`src/rtl/processador_pkg.sv`:
```
// Shared definitions for the 16-bit processor datapath: opcodes, bus-select codes,
// ALU operation codes and the control-unit state encoding.
package processador_pkg;

  localparam logic [2:0] OP_MV  = 3'b000;
  localparam logic [2:0] OP_MVI = 3'b001;
  localparam logic [2:0] OP_ADD = 3'b010;
  localparam logic [2:0] OP_SUB = 3'b011;
  localparam logic [2:0] OP_AND = 3'b100;
  localparam logic [2:0] OP_OR  = 3'b101;

  localparam logic [3:0] SEL_IMM  = 4'b1000;
  localparam logic [3:0] SEL_RES  = 4'b1001;
  localparam logic [3:0] SEL_ZERO = 4'b1111;

  localparam logic [1:0] ULA_ADD = 2'b00;
  localparam logic [1:0] ULA_SUB = 2'b01;
  localparam logic [1:0] ULA_AND = 2'b10;
  localparam logic [1:0] ULA_OR  = 2'b11;

  typedef enum logic [1:0] {
    OCIOSO = 2'b00,
    T1     = 2'b01,
    T2     = 2'b10,
    T3     = 2'b11
  } estado_t;

  function automatic logic eh_ula(input logic [2:0] op);
    return (op == OP_ADD) || (op == OP_SUB) || (op == OP_AND) || (op == OP_OR);
  endfunction

  // ALU code is the opcode offset from add; only meaningful for ALU opcodes.
  function automatic logic [1:0] ula_op_de(input logic [2:0] op);
    logic [1:0] w_op;
    case (op)
      OP_SUB:  w_op = ULA_SUB;
      OP_AND:  w_op = ULA_AND;
      OP_OR:   w_op = ULA_OR;
      default: w_op = ULA_ADD;
    endcase
    return w_op;
  endfunction

endpackage

```
`src/rtl/unidade_controle_if.sv`:
```
// Instruction-source / datapath-control signals of the control unit.
// The master side issues instructions; the slave side is the control unit.
interface unidade_controle_if #(
  parameter int LARGURA = 16
);
  logic               executar;
  logic [LARGURA-1:0] instrucao;
  logic [3:0]         sel;
  logic [7:0]         carrega_r;
  logic               carrega_a;
  logic               carrega_res;
  logic [1:0]         ula_op;
  logic               concluido;
  logic               invalida;
  logic               ocupado;

  modport master (
    output executar, instrucao,
    input  sel, carrega_r, carrega_a, carrega_res, ula_op,
    input  concluido, invalida, ocupado
  );

  modport slave (
    input  executar, instrucao,
    output sel, carrega_r, carrega_a, carrega_res, ula_op,
    output concluido, invalida, ocupado
  );
endinterface

```
`src/rtl/decodificador_reg.sv`:
```
// 3-bit register index to one-hot load enable, gated by an enable input.
module decodificador_reg (
  input  logic [2:0] i_idx,
  input  logic       i_en,
  output logic [7:0] o_onehot
);
  for (genvar gi = 0; gi < 8; gi++) begin : g_bit
    assign o_onehot[gi] = i_en && (i_idx == 3'(gi));
  end
endmodule

```
`src/rtl/unidade_controle.sv`:
```
// Multi-cycle control unit: latches an instruction and sequences mv/mvi/ALU ops
// over the shared bus. Outputs are a Moore function of state and the latched word.
module unidade_controle
  import processador_pkg::*;
#(
  parameter int LARGURA = 16
) (
  input  logic                    clock,
  input  logic                    reset,
  unidade_controle_if.slave       bus
);

  // Only opcode/rx/ry are kept; the low bits of the word never affect control.
  logic [LARGURA-1:7] r_ir;
  estado_t            r_estado;

  logic [2:0] w_op;
  logic [2:0] w_rx;
  logic [2:0] w_ry;
  logic       w_ula;
  logic       w_en_r;

  assign w_op  = r_ir[15:13];
  assign w_rx  = r_ir[12:10];
  assign w_ry  = r_ir[9:7];
  assign w_ula = eh_ula(w_op);

  always_ff @(posedge clock) begin
    if (reset) begin
      r_estado <= OCIOSO;
      r_ir     <= '0;
    end else begin
      case (r_estado)
        OCIOSO: begin
          if (bus.executar) begin
            r_ir     <= bus.instrucao[LARGURA-1:7];
            r_estado <= T1;
          end
        end
        T1:      r_estado <= w_ula ? T2 : OCIOSO;
        T2:      r_estado <= T3;
        default: r_estado <= OCIOSO;
      endcase
    end
  end

  assign w_en_r = ((r_estado == T1) && ((w_op == OP_MV) || (w_op == OP_MVI)))
               || (r_estado == T3);

  decodificador_reg u_dec (
    .i_idx    (w_rx),
    .i_en     (w_en_r),
    .o_onehot (bus.carrega_r)
  );

  always_comb begin
    bus.sel         = SEL_ZERO;
    bus.carrega_a   = 1'b0;
    bus.carrega_res = 1'b0;
    bus.ula_op      = ULA_ADD;
    bus.concluido   = 1'b0;
    bus.invalida    = 1'b0;
    bus.ocupado     = (r_estado != OCIOSO);
    if (r_estado != OCIOSO && w_ula) begin
      bus.ula_op = ula_op_de(w_op);
    end
    case (r_estado)
      T1: begin
        if (w_op == OP_MV) begin
          bus.sel       = {1'b0, w_ry};
          bus.concluido = 1'b1;
        end else if (w_op == OP_MVI) begin
          bus.sel       = SEL_IMM;
          bus.concluido = 1'b1;
        end else if (w_ula) begin
          bus.sel       = {1'b0, w_rx};
          bus.carrega_a = 1'b1;
        end else begin
          bus.concluido = 1'b1;
          bus.invalida  = 1'b1;
        end
      end
      T2: begin
        bus.sel         = {1'b0, w_ry};
        bus.carrega_res = 1'b1;
      end
      T3: begin
        bus.sel       = SEL_RES;
        bus.concluido = 1'b1;
      end
      default: ;
    endcase
  end

endmodule

```
`src/flat_wrapper.sv`:
```
// flat-port wrapper written by rule: the top's interface ports become plain ports
module unidade_controle_flat import processador_pkg::*;
#(
  parameter int LARGURA = 16
)
  (clock, reset, bus_executar, bus_instrucao, bus_sel, bus_carrega_r, bus_carrega_a, bus_carrega_res, bus_ula_op, bus_concluido, bus_invalida, bus_ocupado);
  unidade_controle_if #(.LARGURA(LARGURA)) bus_i ();
  input  logic clock;
  input  logic reset;
  input wire logic [$bits(bus_i.executar)-1:0] bus_executar;
  input wire logic [$bits(bus_i.instrucao)-1:0] bus_instrucao;
  output wire logic [$bits(bus_i.sel)-1:0] bus_sel;
  output wire logic [$bits(bus_i.carrega_r)-1:0] bus_carrega_r;
  output wire logic [$bits(bus_i.carrega_a)-1:0] bus_carrega_a;
  output wire logic [$bits(bus_i.carrega_res)-1:0] bus_carrega_res;
  output wire logic [$bits(bus_i.ula_op)-1:0] bus_ula_op;
  output wire logic [$bits(bus_i.concluido)-1:0] bus_concluido;
  output wire logic [$bits(bus_i.invalida)-1:0] bus_invalida;
  output wire logic [$bits(bus_i.ocupado)-1:0] bus_ocupado;
  assign bus_i.executar = bus_executar;
  assign bus_i.instrucao = bus_instrucao;
  assign bus_sel = bus_i.sel;
  assign bus_carrega_r = bus_i.carrega_r;
  assign bus_carrega_a = bus_i.carrega_a;
  assign bus_carrega_res = bus_i.carrega_res;
  assign bus_ula_op = bus_i.ula_op;
  assign bus_concluido = bus_i.concluido;
  assign bus_invalida = bus_i.invalida;
  assign bus_ocupado = bus_i.ocupado;
  unidade_controle #(.LARGURA(LARGURA)) u_core (.clock(clock), .reset(reset), .bus(bus_i));
endmodule
```
`config.mk`:
```
export PLATFORM = asap7
export DESIGN_NAME = unidade_controle_flat
export DESIGN_NICKNAME = d
export VERILOG_FILES = /design/src/rtl/processador_pkg.sv /design/src/rtl/unidade_controle_if.sv /design/src/rtl/decodificador_reg.sv /design/src/rtl/unidade_controle.sv /design/src/flat_wrapper.sv
export SDC_FILE = /design/constraint.sdc
export NUM_CORES = 1
export LEC_CHECK = 0
export BUFFER_PORTS_ARGS = -buffer_cell BUFx2_ASAP7_75t_R
export CORE_ASPECT_RATIO = 1.2
export CORE_MARGIN = 0.75
export CORE_UTILIZATION = 35
export CORNER = BC
export CTS_BUF_LIST = BUFx8_ASAP7_75t_R
export CTS_CLUSTER_SIZE = 40
export DETAILED_ROUTE_END_ITERATION = 16
export PLACE_DENSITY = 0.74
export SYNTH_ARGS = -nofsm -noshare
export SYNTH_HDL_FRONTEND = slang
export SYNTH_SLANG_ARGS = --single-unit
```
`constraint.sdc`:
```
# times in ps, capacitances in fF
create_clock -name clock -period 350 [get_ports clock]
set_input_delay 105 -clock clock [delete_from_list [all_inputs] [get_ports clock]]
set_output_delay 105 -clock clock [all_outputs]
set_load 1 [all_outputs]
```
[After elaboration in Yosys (flattened, before gate mapping)]
Cells that the tools add are included.
Widths: inputs -> output; s select.
Word-level totals
  logic and storage cells: 59
  output and inout bits: 19
  register bits after elaboration: 11
  input bits: 19
Cells by class
  multiplexer cells: 21
  equality and inequality tests: 16
  reduce and logical (&&, ||, !) cells: 20
Operators by type and width (number)
  $eq 3x3->1 const B: 6
  $eq 3x2->1 const B: 4
  $mux 4: 3
  $pmux 2 s3: 2
  $pmux 4 s3: 1
  $mux 1: 11
  $logic_and 1x1->1: 10
  $eq 3x1->1 const B: 2
  $logic_not 3->1: 2
  $mux 2: 3
  $logic_or 1x1->1: 5
  $eq 2x2->1 const B: 2
  $eq 2x1->1 const B: 1
  $logic_not 2->1: 1
  $ne 2x2->1 const B: 1
  $pmux 1 s2: 1
  $reduce_and 2->1: 1
  $reduce_bool 2->1: 1

[Depth between registers and ports, before layout]
Gate-level depths: netlist (run 1).
  depth in word-level cells: 8
  depth in mapped cells: 4
  gate-level depth less buffers: 3

[Hierarchy]
From an unflattened synthesis (run 1), not the netlist that was laid out.
Second synthesis, totals
  cell total of the unflattened synthesis: 83
  area total of the unflattened synthesis: 10.541 µm²
Modules (own cells, without submodules)
  unidade_controle: times used 1, area each 9.360 µm², cells each 71
  decodificador_reg: times used 1, area each 1.181 µm², cells each 12

[Least setup slack after synthesis (run 1)]
No wires, ideal clock.
  path kind: flip-flop to output port
  start point: reg u_core.r_estado[1]
  end point: out bus_carrega_r[3]
  slack: 116.9 ps
  stages on the path, launching flop included: 4
  arrival: 128.1 ps
  cells stage by stage: DFFHQNx1 BUFx2 AOI211x1 AND2x2
On the way
  longest elaborated chain between the ends: 4
Ends and longest elaborated chain
  from (decl): line unidade_controle.sv:15  | estado_t r_estado;
  from (signal assigned): line unidade_controle.sv:40  | T1: r_estado <= w_ula ? T2 : OCIOSO;
  $eq 2x1->1: line unidade_controle.sv:47  | assign w_en_r = ((r_estado == T1) && ((w_op == OP_MV) || (w_op == OP_MVI)))
  $logic_and 1x1->1: line unidade_controle.sv:47
  $logic_or 1x1->1 (*): line unidade_controle.sv:48  | || (r_estado == T3);
  $logic_and 1x1->1 (*): line decodificador_reg.sv:8  | assign o_onehot[gi] = i_en && (i_idx == 3'(gi));
  to (decl): line flat_wrapper.sv:13  | output wire logic [$bits(bus_i.carrega_r)-1:0] bus_carrega_r;
Mark *: on every way between the ends. The rest lies on a longest branch, timed or not.

[Worst setup path after layout (run 1)]
  start point: reg u_core.r_estado[0]
  end point: out bus_sel[3]
On the way
  longest elaborated chain between the ends: 2
Ends and longest elaborated chain
  $eq 2x2->1 / $eq 2x1->1 (equally long branches): line unidade_controle.sv:67  | case (r_estado)
  $pmux 4 s3 (*): line unidade_controle.sv:67
  to (decl): line flat_wrapper.sv:12  | output wire logic [$bits(bus_i.sel)-1:0] bus_sel;
Marked as above.

==> flow_summary.ini, run 1 <==
[global_route]
grt_use_total_pct = 5.262
grt_pass1_wl_um = 326
grt_pass1_vias = 860
grt_max_degree = 19
grt_remaining_overflow = 0

[sta]
setup_slack_ps = 43.34
final-hold-violation-count = 0
rsz0062_at_grt = false
max_slew_margin_pct = 70.14
hold_slack_ps = 57.77
worstMarginPinSlew_ps = 95.57
finClkSkew_ps = 0.7320
finalSetupTns_ps = 0
fin_crit_sh_pct = 87.62
period_needed_ps = 306.7
setup_viol = 0
final_max_slew_viol_count = 0
clock.fmax_ghz = 3.261

[clock_network]
hold_buffers = 0
htreeDepth = 1
cts_tree = built
cts_root_buf = BUFx8
cts.sinks = 11
post_cts_resized = 0
cts_buffer_depth = 2
clk_pin_slew_ps = 9
clk_latency_ps = 32
cts_inserted_buffers = 3
postCtsSetupRepairBufs = 0

[die]
core-area_um2 = 29.83
dieArea_um2 = 49.43
fp-row-count = 22
die_w_um = 6.544
die_height_um = 7.553
io_pins = 38
initial_core_util_pct = 35.83

[power]
power.density_nw_per_um2 = 11650
irDropWorstVdd_v = 0.003878
leakagePower_nw = 8.260
total_power_mw = 0.1654

[routing]
first_iter_violations = 17
drc = 0
wl_m3_um = 99
m2_length_um = 70
final_antenna_net_count = 0
wl_um = 194
vias = 855
dr_wl_m4_um = 8
wl_per_cell_um = 1.228
drt_pre_antenna_iters = 2
viasPerCell = 5.411

[status]
status = completed

[finish]
areaGrowthSynthToFinish_pct = 32.88
num_antenna_cells = 0
layout-drive-gt1-share_pct = 49.12
nets = 134
finalInstanceArea_um2 = 14.20
finalNonFillerCells = 158
utilization_pct = 47.61

[worst_setup_path]
critPathTopFamily = flip-flops
worstSetupPathType = reg -> out
worst-path-buf-inv = 2
r2r_slack_ps = 178
path_cells = INVx1 -> OA211x2 -> AOI21x1 -> BUFx2
setup.worst_path.end = bus_sel[3]
reg2reg_depth = 3
worst-path-stages = 4
cp-end-kind = output pin
r2r_start = u_core.r_estado[0]$_SDFFE_PP0P_
crit_fanout = 14
crit_start = u_core.r_estado[0]$_SDFFE_PP0P_
critical_path_required_ps = 245
arrival_ps = 202
rr_endpoint = u_core.r_ir[11]$_SDFFE_PP0P_
cp_slowest_stage_delay_ps = 76
cp_slowest_cell = DFFHQNx1
start_kind = register

[synthesis]
syn_area_per_cell_um2 = 0.1243
syn-cell-area_um2 = 10.69
ys_seq_elements = 11
syn_inst = 86
synth_fp_nets = 105
async_flop_share_pct = 0
ys_top_cells_by_area = DFFHQNx1 (30%), OA211x2 (13%), AND3x1 (9.0%), NAND2x1 (9.0%), AOI211x1 (6.5%)
seq_area_frac_synth_pct = 30.01
ys.flop_type = DFFHQNx1
yosysTopAreaCellShare_pct = 30.01
yosys.area.top_type = DFFHQNx1
yosysUniqueCellTypes = 22
ys_warn_count = 1

[placement]
gp_congestion = 0.4583
dp.cells = 154
io_buffer_count = 30
place_area_um2 = 13.63
dp_hpwl_um = 158.2
place_ws_ps = 78.51

[worst_hold_path]
hold_start = u_core.r_ir[9]$_SDFFE_PP0P_
hp-class = reg -> reg

[flow_run]
cap_violations = 0
==> Yosys cell counts (3+ instances only) <==
master	n
OA211x2	12
AND3x1	11
DFFHQNx1	11
NAND2x1	11
INVx1	9
AND2x2	4
AOI211x1	4
BUFx2	4
NOR2x1	3
==> tightest hold or removal path, stage by stage, from the launching register on <==
cell and delay (ps):
DFFHQNx1 38, NAND2x1 7, OA211x2 23
==> placed cells by master (no fill, tap or decap) <==
cell      Yosys  final
NAND3x2       1      1
NOR2x1        3      3
AOI21x1       2      2
OR3x1         1      1
BUFx2         4     30
NAND2x1      11     11
AND2x2        4      4
XOR2x1        1      1
OA21x2        1      1
INVx1         9     10
BUFx8         0      3
AO31x2        1      1
BUFx3         2      1
OR2x2         2      2
OAI21x1       1      1
OA211x2      12     12
DFFHQNx1     11     11
AO21x1        1      1
AOI211x1      4      4
AND3x1       11     11
AND4x1        2      2
MAJx2         1      1
==> cells by family (layout without fill, tap and decap cells) <==
family / Yosys count / after routing / share of synthesized area (%)
simple gates: 35 / 35 / 30.83
compound gates: 22 / 22 / 26.88
buf+inv: 16 / 44 / 9.413
flops: 11 / 11 / 30.01
fa+ha+maj: 1 / 1 / 1.228
xor+xnor: 1 / 1 / 1.637
==> routing by layer <==
metal / up-vias / global-route usage, % / share of wire (%)
M2: 429 / 9.602 / 36
M1: 353 / - / -
M5: 0 / 3.839 / 8.8
M6: 0 / 0 / 0
M4: 26 / 1.655 / 4.1
M7: - / 0 / 0
M3: 47 / 10.54 / 51
==> registers in the layout (all words and copies together) (netlist names) <==
register,count
u_core.r_ir,9
u_core.r_estado,2
==> how the worst min path moves through the flow <==
stage	to	slack, ps	cells after the start
finish	u_core.r_ir[9]$_SDFFE_PP0P_	58	2
global route	u_core.r_ir[9]$_SDFFE_PP0P_	59	2
CTS	u_core.r_ir[9]$_SDFFE_PP0P_	58	2
detailed placement	u_core.r_ir[9]$_SDFFE_PP0P_	57	2
global placement	u_core.r_ir[9]$_SDFFE_PP0P_	57	2
floorplan	u_core.r_ir[9]$_SDFFE_PP0P_	55	2
==> power breakdown <==
| group | total [mW] | switching [mW] | internal, mW |
|---|---|---|---|
| logic | 0.0444 | 0.0202 | 0.0243 |
| clock network | 0.0567 | 0.0173 | 0.0393 |
| registers | 0.0643 | 0.0101 | 0.0541 |
| total | 0.165 | 0.0477 | 0.118 |
==> cell type report <==
class / count / area [µm²]
multi-input cells: 59 / 6.474
inverters: 9 / 0.3937
well taps: 44 / 1.283
clock inverters: 1 / 0.04374
repair buffers: 31 / 2.274
flip-flops and latches: 11 / 3.208
fillers: 158 / 15.63
clock buffers: 3 / 0.5249
Power figures use the tool's default switching activity.
==> run 2, diff against run 1 <==
Settings changed: CELL_PAD_IN_SITES_DETAIL_PLACEMENT set to 1, CELL_PAD_IN_SITES_GLOBAL_PLACEMENT set to 1, PLACE_DENSITY 0.74 to 0.83.
==> flow_summary.ini, run 2 (synthesized netlist as in run 1, its figures left out) <==
[die]
fp-row-count = 22
die_height_um = 7.553
die_w_um = 6.544
core-area_um2 = 29.83
initial_core_util_pct = 35.83
dieArea_um2 = 49.43
io_pins = 38

[routing]
wl_m3_um = 102
viasPerCell = 5.289
m2_length_um = 81
first_iter_violations = 33
final_antenna_net_count = 0
wl_um = 213
drc = 0
dr_wl_m4_um = 15
wl_per_cell_um = 1.340
vias = 841
drt_pre_antenna_iters = 2

[finish]
final_common_cell = BUFx2
layout_common_cells = BUFx2 (30), OA211x2 (12), NAND2x1 (11), AND3x1 (11), DFFHQNx1 (11)
utilization_pct = 47.90
largest-register = u_core.r_ir
nets = 135
areaGrowthSynthToFinish_pct = 33.70
top_regs = u_core.r_ir (9), u_core.r_estado (2)
regArea_um2 = 3.208
fillers = 220
largest_register_ffs = 9
layout-drive-gt1-share_pct = 49.57
multi_input_area_um2 = 6.474
num_antenna_cells = 0

[global_route]
grt_max_degree = 19
grt_use_total_pct = 5.865
grt_pass1_wl_um = 368
grt_remaining_overflow = 0
grt_pass1_vias = 907

[flow_run]
cap_violations = 0

[worst_hold_path]
hold_start = u_core.r_ir[9]$_SDFFE_PP0P_
holdPathEnd = u_core.r_ir[9]$_SDFFE_PP0P_
hp-class = reg -> reg
min_path_cells = 2

[sta]
final-hold-violation-count = 0
finClkSkew_ps = 0.7212
max_slew_margin_pct = 78.47
rsz0062_at_grt = false
final_max_slew_viol_count = 0
finalSetupTns_ps = 0
worstMarginPinSlew_ps = 68.90
period_needed_ps = 295.0
fin_crit_sh_pct = 84.28
clock.fmax_ghz = 3.390
setup_viol = 0

[worst_setup_path]
rr_endpoint = u_core.r_ir[12]$_SDFFE_PP0P_
crit_fanout = 9
critical_path_required_ps = 245
reg2reg_depth = 3
r2r_slack_ps = 202
cp-end-kind = output pin
start_kind = register
r2r_start = u_core.r_estado[1]$_SDFFE_PP0P_
worstSetupPathType = reg -> out
arrival_ps = 190
crit_start = u_core.r_ir[15]$_SDFFE_PP0P_

[clock_network]
cts.sinks = 11
postCtsSetupRepairBufs = 0
post_cts_resized = 0
cts_buffer_depth = 2
hold_buffers = 0
htreeDepth = 1
clk_pin_slew_ps = 9
cts_root_buf = BUFx8
clk_latency_ps = 32
cts_inserted_buffers = 3
cts_tree = built

[placement]
dp_hpwl_um = 167.7
io_buffer_count = 30
gp_congestion = 0.4583

[power]
leakagePower_nw = 8.359
power.density_nw_per_um2 = 11620
irDropWorstVdd_v = 0.005060

[status]
status = completed
-- run 2: cell types whose count changed in the layout (fill, tap and decap cells not counted) --
cell / change
BUFx3: +1
-- run 2: worst max-delay path, cell delays in order, from the launching register on --
cell      delay, ps
DFFHQNx1         61
NAND2x1          28
AOI211x1         29
AND2x2           24
BUFx2            13
-- run 2: power breakdown --
part	switching, mW	leakage [nW]	total, mW	internal [mW]
Sequential	0.00878	1.77	0.0629	0.0541
Combinational	0.0217	6.11	0.0462	0.0246
Clock	0.0176	0.473	0.0569	0.0393
-- run 2: how the worst max path moves through the flow --
stage / end / slack (ps) / cells past startpoint
6_report: bus_carrega_r[3] / 55 / 4
2_1_floorplan: bus_carrega_r[3] / 117 / 3
3_5_place_dp: bus_carrega_r[3] / 88 / 4
5_1_grt: bus_carrega_r[3] / 47 / 4
3_3_place_gp: bus_carrega_r[3] / 92 / 4
4_1_cts: bus_carrega_r[3] / 52 / 4
-- run 2: cell type report --
| class | instances | share of cell area (%) |
|---|---|---|
| timing repair buffer | 32 | 16.53 |
| inverter | 9 | 2.755 |
| tap | 44 | 8.980 |
| clock inverter | 1 | 0.3061 |
| multi-input combinational | 59 | 45.31 |
| clock buffer | 3 | 3.673 |
| sequential | 11 | 22.45 |
-- run 2: per-stage QoR --
stage / worst slack (ps) / total power [mW] / std cells / hold WS, ps / area [µm²]
after floorplan: 116.9 / 0.1003 / 86 / 55.46 / 10.69
after global placement: 91.98 / 0.1097 / 155 / 56.79 / 13.72
after detailed placement: 87.77 / 0.1107 / 155 / 56.91 / 13.72
after CTS: 52.37 / 0.1674 / 159 / 58.85 / 14.29
after global routing: 47.05 / 0.1724 / 159 / 61.42 / 14.29
final: 55.01 / 0.1660 / 159 / 58.32 / 14.29
-- run 2: routing by layer --
layer	track usage, %	share of wire [%]	up-vias
M1	-	-	354
M2	11.03	38	429
M3	12.01	48	42
M4	1.742	7.0	16
M5	3.665	6.1	0
M6	0	0	0
M7	0	0	-
==> run 3, diff against run 2 <==
Settings changed: ABC_AREA set to 1, PLACE_DENSITY 0.83 to 0.8.
Clock period 350 ps to 282 ps, I/O delays scaled along.
==> flow_summary.ini, run 3 <==
[global_route]
grt_max_degree = 11
grt_use_total_pct = 5.214
grt_remaining_overflow = 0
grt_pass1_wl_um = 384
grt_pass1_vias = 966

[synthesis]
yosysTopAreaCellShare_pct = 25.11
seq_area_frac_synth_pct = 25.11
syn_area_per_cell_um2 = 0.1183
ys_top_cells_by_area = DFFHQNx1 (25%), NAND2x1 (16%), AOI21x1 (13%), NOR2x1 (10%), OAI21x1 (7.3%)
yosys.area.top_type = DFFHQNx1
ys_seq_elements = 11
synth_fp_nets = 127
synth_common_cells = NAND2x1 (23), NOR2x1 (15), AOI21x1 (14)
syn-cell-area_um2 = 12.77
yosysMostFrequentCell = NAND2x1
ys_warn_count = 1
yosysUniqueCellTypes = 22
syn_inst = 108
ys.flop_type = DFFHQNx1
async_flop_share_pct = 0

[sta]
period_needed_ps = 272.5
final-hold-violation-count = 0
final_max_slew_viol_count = 0
finalSetupTns_ps = 0
rsz0062_at_grt = false
finClkSkew_ps = 0.6211
setup_slack_ps = 9.534
setup_viol = 0
worstMarginPinSlew_ps = 72.40
clock.fmax_ghz = 3.670
max_slew_margin_pct = 77.37
fin_crit_sh_pct = 96.62

[clock_network]
cts.sinks = 11
cts_tree = built
cts_buffer_depth = 2
clk_latency_ps = 32
cts_inserted_buffers = 3
htreeDepth = 1
cts_root_buf = BUFx8
postCtsSetupRepairBufs = 0
hold_buffers = 0
clk_pin_slew_ps = 9
post_cts_resized = 0

[power]
clkPwrFrac_pct = 34.2
seq_power_share_pct = 35.9
irDropWorstVdd_v = 0.003289
power.density_nw_per_um2 = 12660
p_comb_share_pct = 29.9
power.internal_mw = 0.1400
sw_frac_of_total_pct = 31.75
p_switching_mw = 0.06511
leakagePower_nw = 9.570

[routing]
final_antenna_net_count = 0
first_iter_violations = 4
viasPerCell = 4.822
wl_per_cell_um = 1.195
wl_um = 221
drc = 0
drt_pre_antenna_iters = 2
vias = 892

[worst_setup_path]
cp-end-kind = output pin
reg2reg_depth = 5
r2r_start = u_core.r_estado[0]$_SDFFE_PP0P_
start_kind = register
r2r_slack_ps = 129
crit_fanout = 6
critPathTopFamily = flip-flops
cp_slowest_cell = DFFHQNx1
cp_slowest_stage_delay_ps = 62
worstSetupPathType = reg -> out
critical_path_required_ps = 197
arrival_ps = 188
rr_endpoint = u_core.r_ir[9]$_SDFFE_PP0P_
worst-path-buf-inv = 2
path_cells = INVx5 -> AOI21x1 -> NOR2x2 -> NAND2x2 -> NOR2x1 -> BUFx2

[placement]
place_ws_ps = 44.02
dp_hpwl_um = 193.8
io_buffer_count = 30
gp_congestion = 0.4583

[finish]
top_regs = u_core.r_ir (9), u_core.r_estado (2)
layout_common_cells = BUFx2 (30), NAND2x1 (23), NOR2x1 (15), AOI21x1 (14)
nets = 157
final_common_cell = BUFx2
num_antenna_cells = 0
largest_register_ffs = 9
areaGrowthSynthToFinish_pct = 26.83
largest-register = u_core.r_ir
layout-drive-gt1-share_pct = 36.50

[die]
initial_core_util_pct = 35.78
die_w_um = 7.014
fp-row-count = 24
io_pins = 38
dieArea_um2 = 56.93
die_height_um = 8.117
core-area_um2 = 35.69

[worst_hold_path]
holdPathEnd = u_core.r_ir[9]$_SDFFE_PP0P_
hp-class = reg -> reg
hold_start = u_core.r_ir[9]$_SDFFE_PP0P_
min_path_cells = 2

[status]
status = completed

[flow_run]
cap_violations = 0
## run 3: cells by family after synthesis
family	Yosys count	synth area share, %
AOI/OAI and AO/OA	24	21.69
buffers and inverters	20	12.10
DFF	11	25.11
and+or+nand+nor	53	41.10
## run 3: worst max path at each step
| stage | from | to | slack (ps) | depth (start not counted) |
|---|---|---|---|---|
| 6_report | u_core.r_estado[1]$_SDFFE_PP0P_ | bus_carrega_r[1] | 10 | 6 |
| 5_1_grt | u_core.r_ir[14]$_SDFFE_PP0P_ | bus_sel[3] | 0.04 | 6 |
| 4_1_cts | u_core.r_estado[1]$_SDFFE_PP0P_ | bus_carrega_r[1] | 9 | 6 |
| 3_5_place_dp | u_core.r_estado[1]$_SDFFE_PP0P_ | bus_carrega_r[1] | 44 | 6 |
| 3_3_place_gp | u_core.r_ir[14]$_SDFFE_PP0P_ | bus_sel[3] | 45 | 5 |
| 2_1_floorplan | u_core.r_estado[1]$_SDFFE_PP0P_ | bus_carrega_r[0] | 81 | 6 |
## run 3: metal layers
metal	routed length (µm)	up-vias	global-route usage [%]	part of all wire, %
M7	0	-	0	0
M6	0	0	0	0
M3	115	42	10.87	52
M1	-	391	-	-
M4	11	22	1.175	5.0
M2	79	437	10.13	36
M5	15	0	3.123	6.8
## run 3: area by class of cell
cell class,instances,area [µm²]
sequential,11,3.208
multi-input combinational,77,8.019
clock inverter,1,0.04374
tap,48,1.400
fill,261,19.49
timing repair buffer,31,2.274
inverter,14,0.7290
clock buffer,3,0.5249
## run 3: tightest hold or removal path: stages (launching register included)
cell      delay [ps]
DFFHQNx1          39
AND2x4            17
NOR2x2             6
## run 3: through the flow
step / hold slack (ps) / power [mW] / instance area (µm²) / util (%) / cells
3_5_place_dp: 51.76 / 0.1369 / 15.63 / 43.79 / 181
6_report: 51.81 / 0.2051 / 16.20 / 45.38 / 185
4_1_cts: 52.44 / 0.2069 / 16.20 / 45.38 / 185
2_1_floorplan: 50.09 / 0.1266 / 12.77 / - / 108
3_3_place_gp: 51.06 / 0.1361 / 15.63 / 43.79 / 181
5_1_grt: 53.69 / 0.2122 / 16.20 / 45.38 / 185
## run 3: power groups by stage
stage	sequential (mW)	combinational, mW	clock (mW)
2_1_floorplan	0.0704	0.0561	0
3_3_place_gp	0.0748	0.0612	0
3_5_place_dp	0.0750	0.0620	0
4_1_cts	0.0736	0.0622	0.0710
5_1_grt	0.0740	0.0651	0.0731
6_report	0.0735	0.0613	0.0702
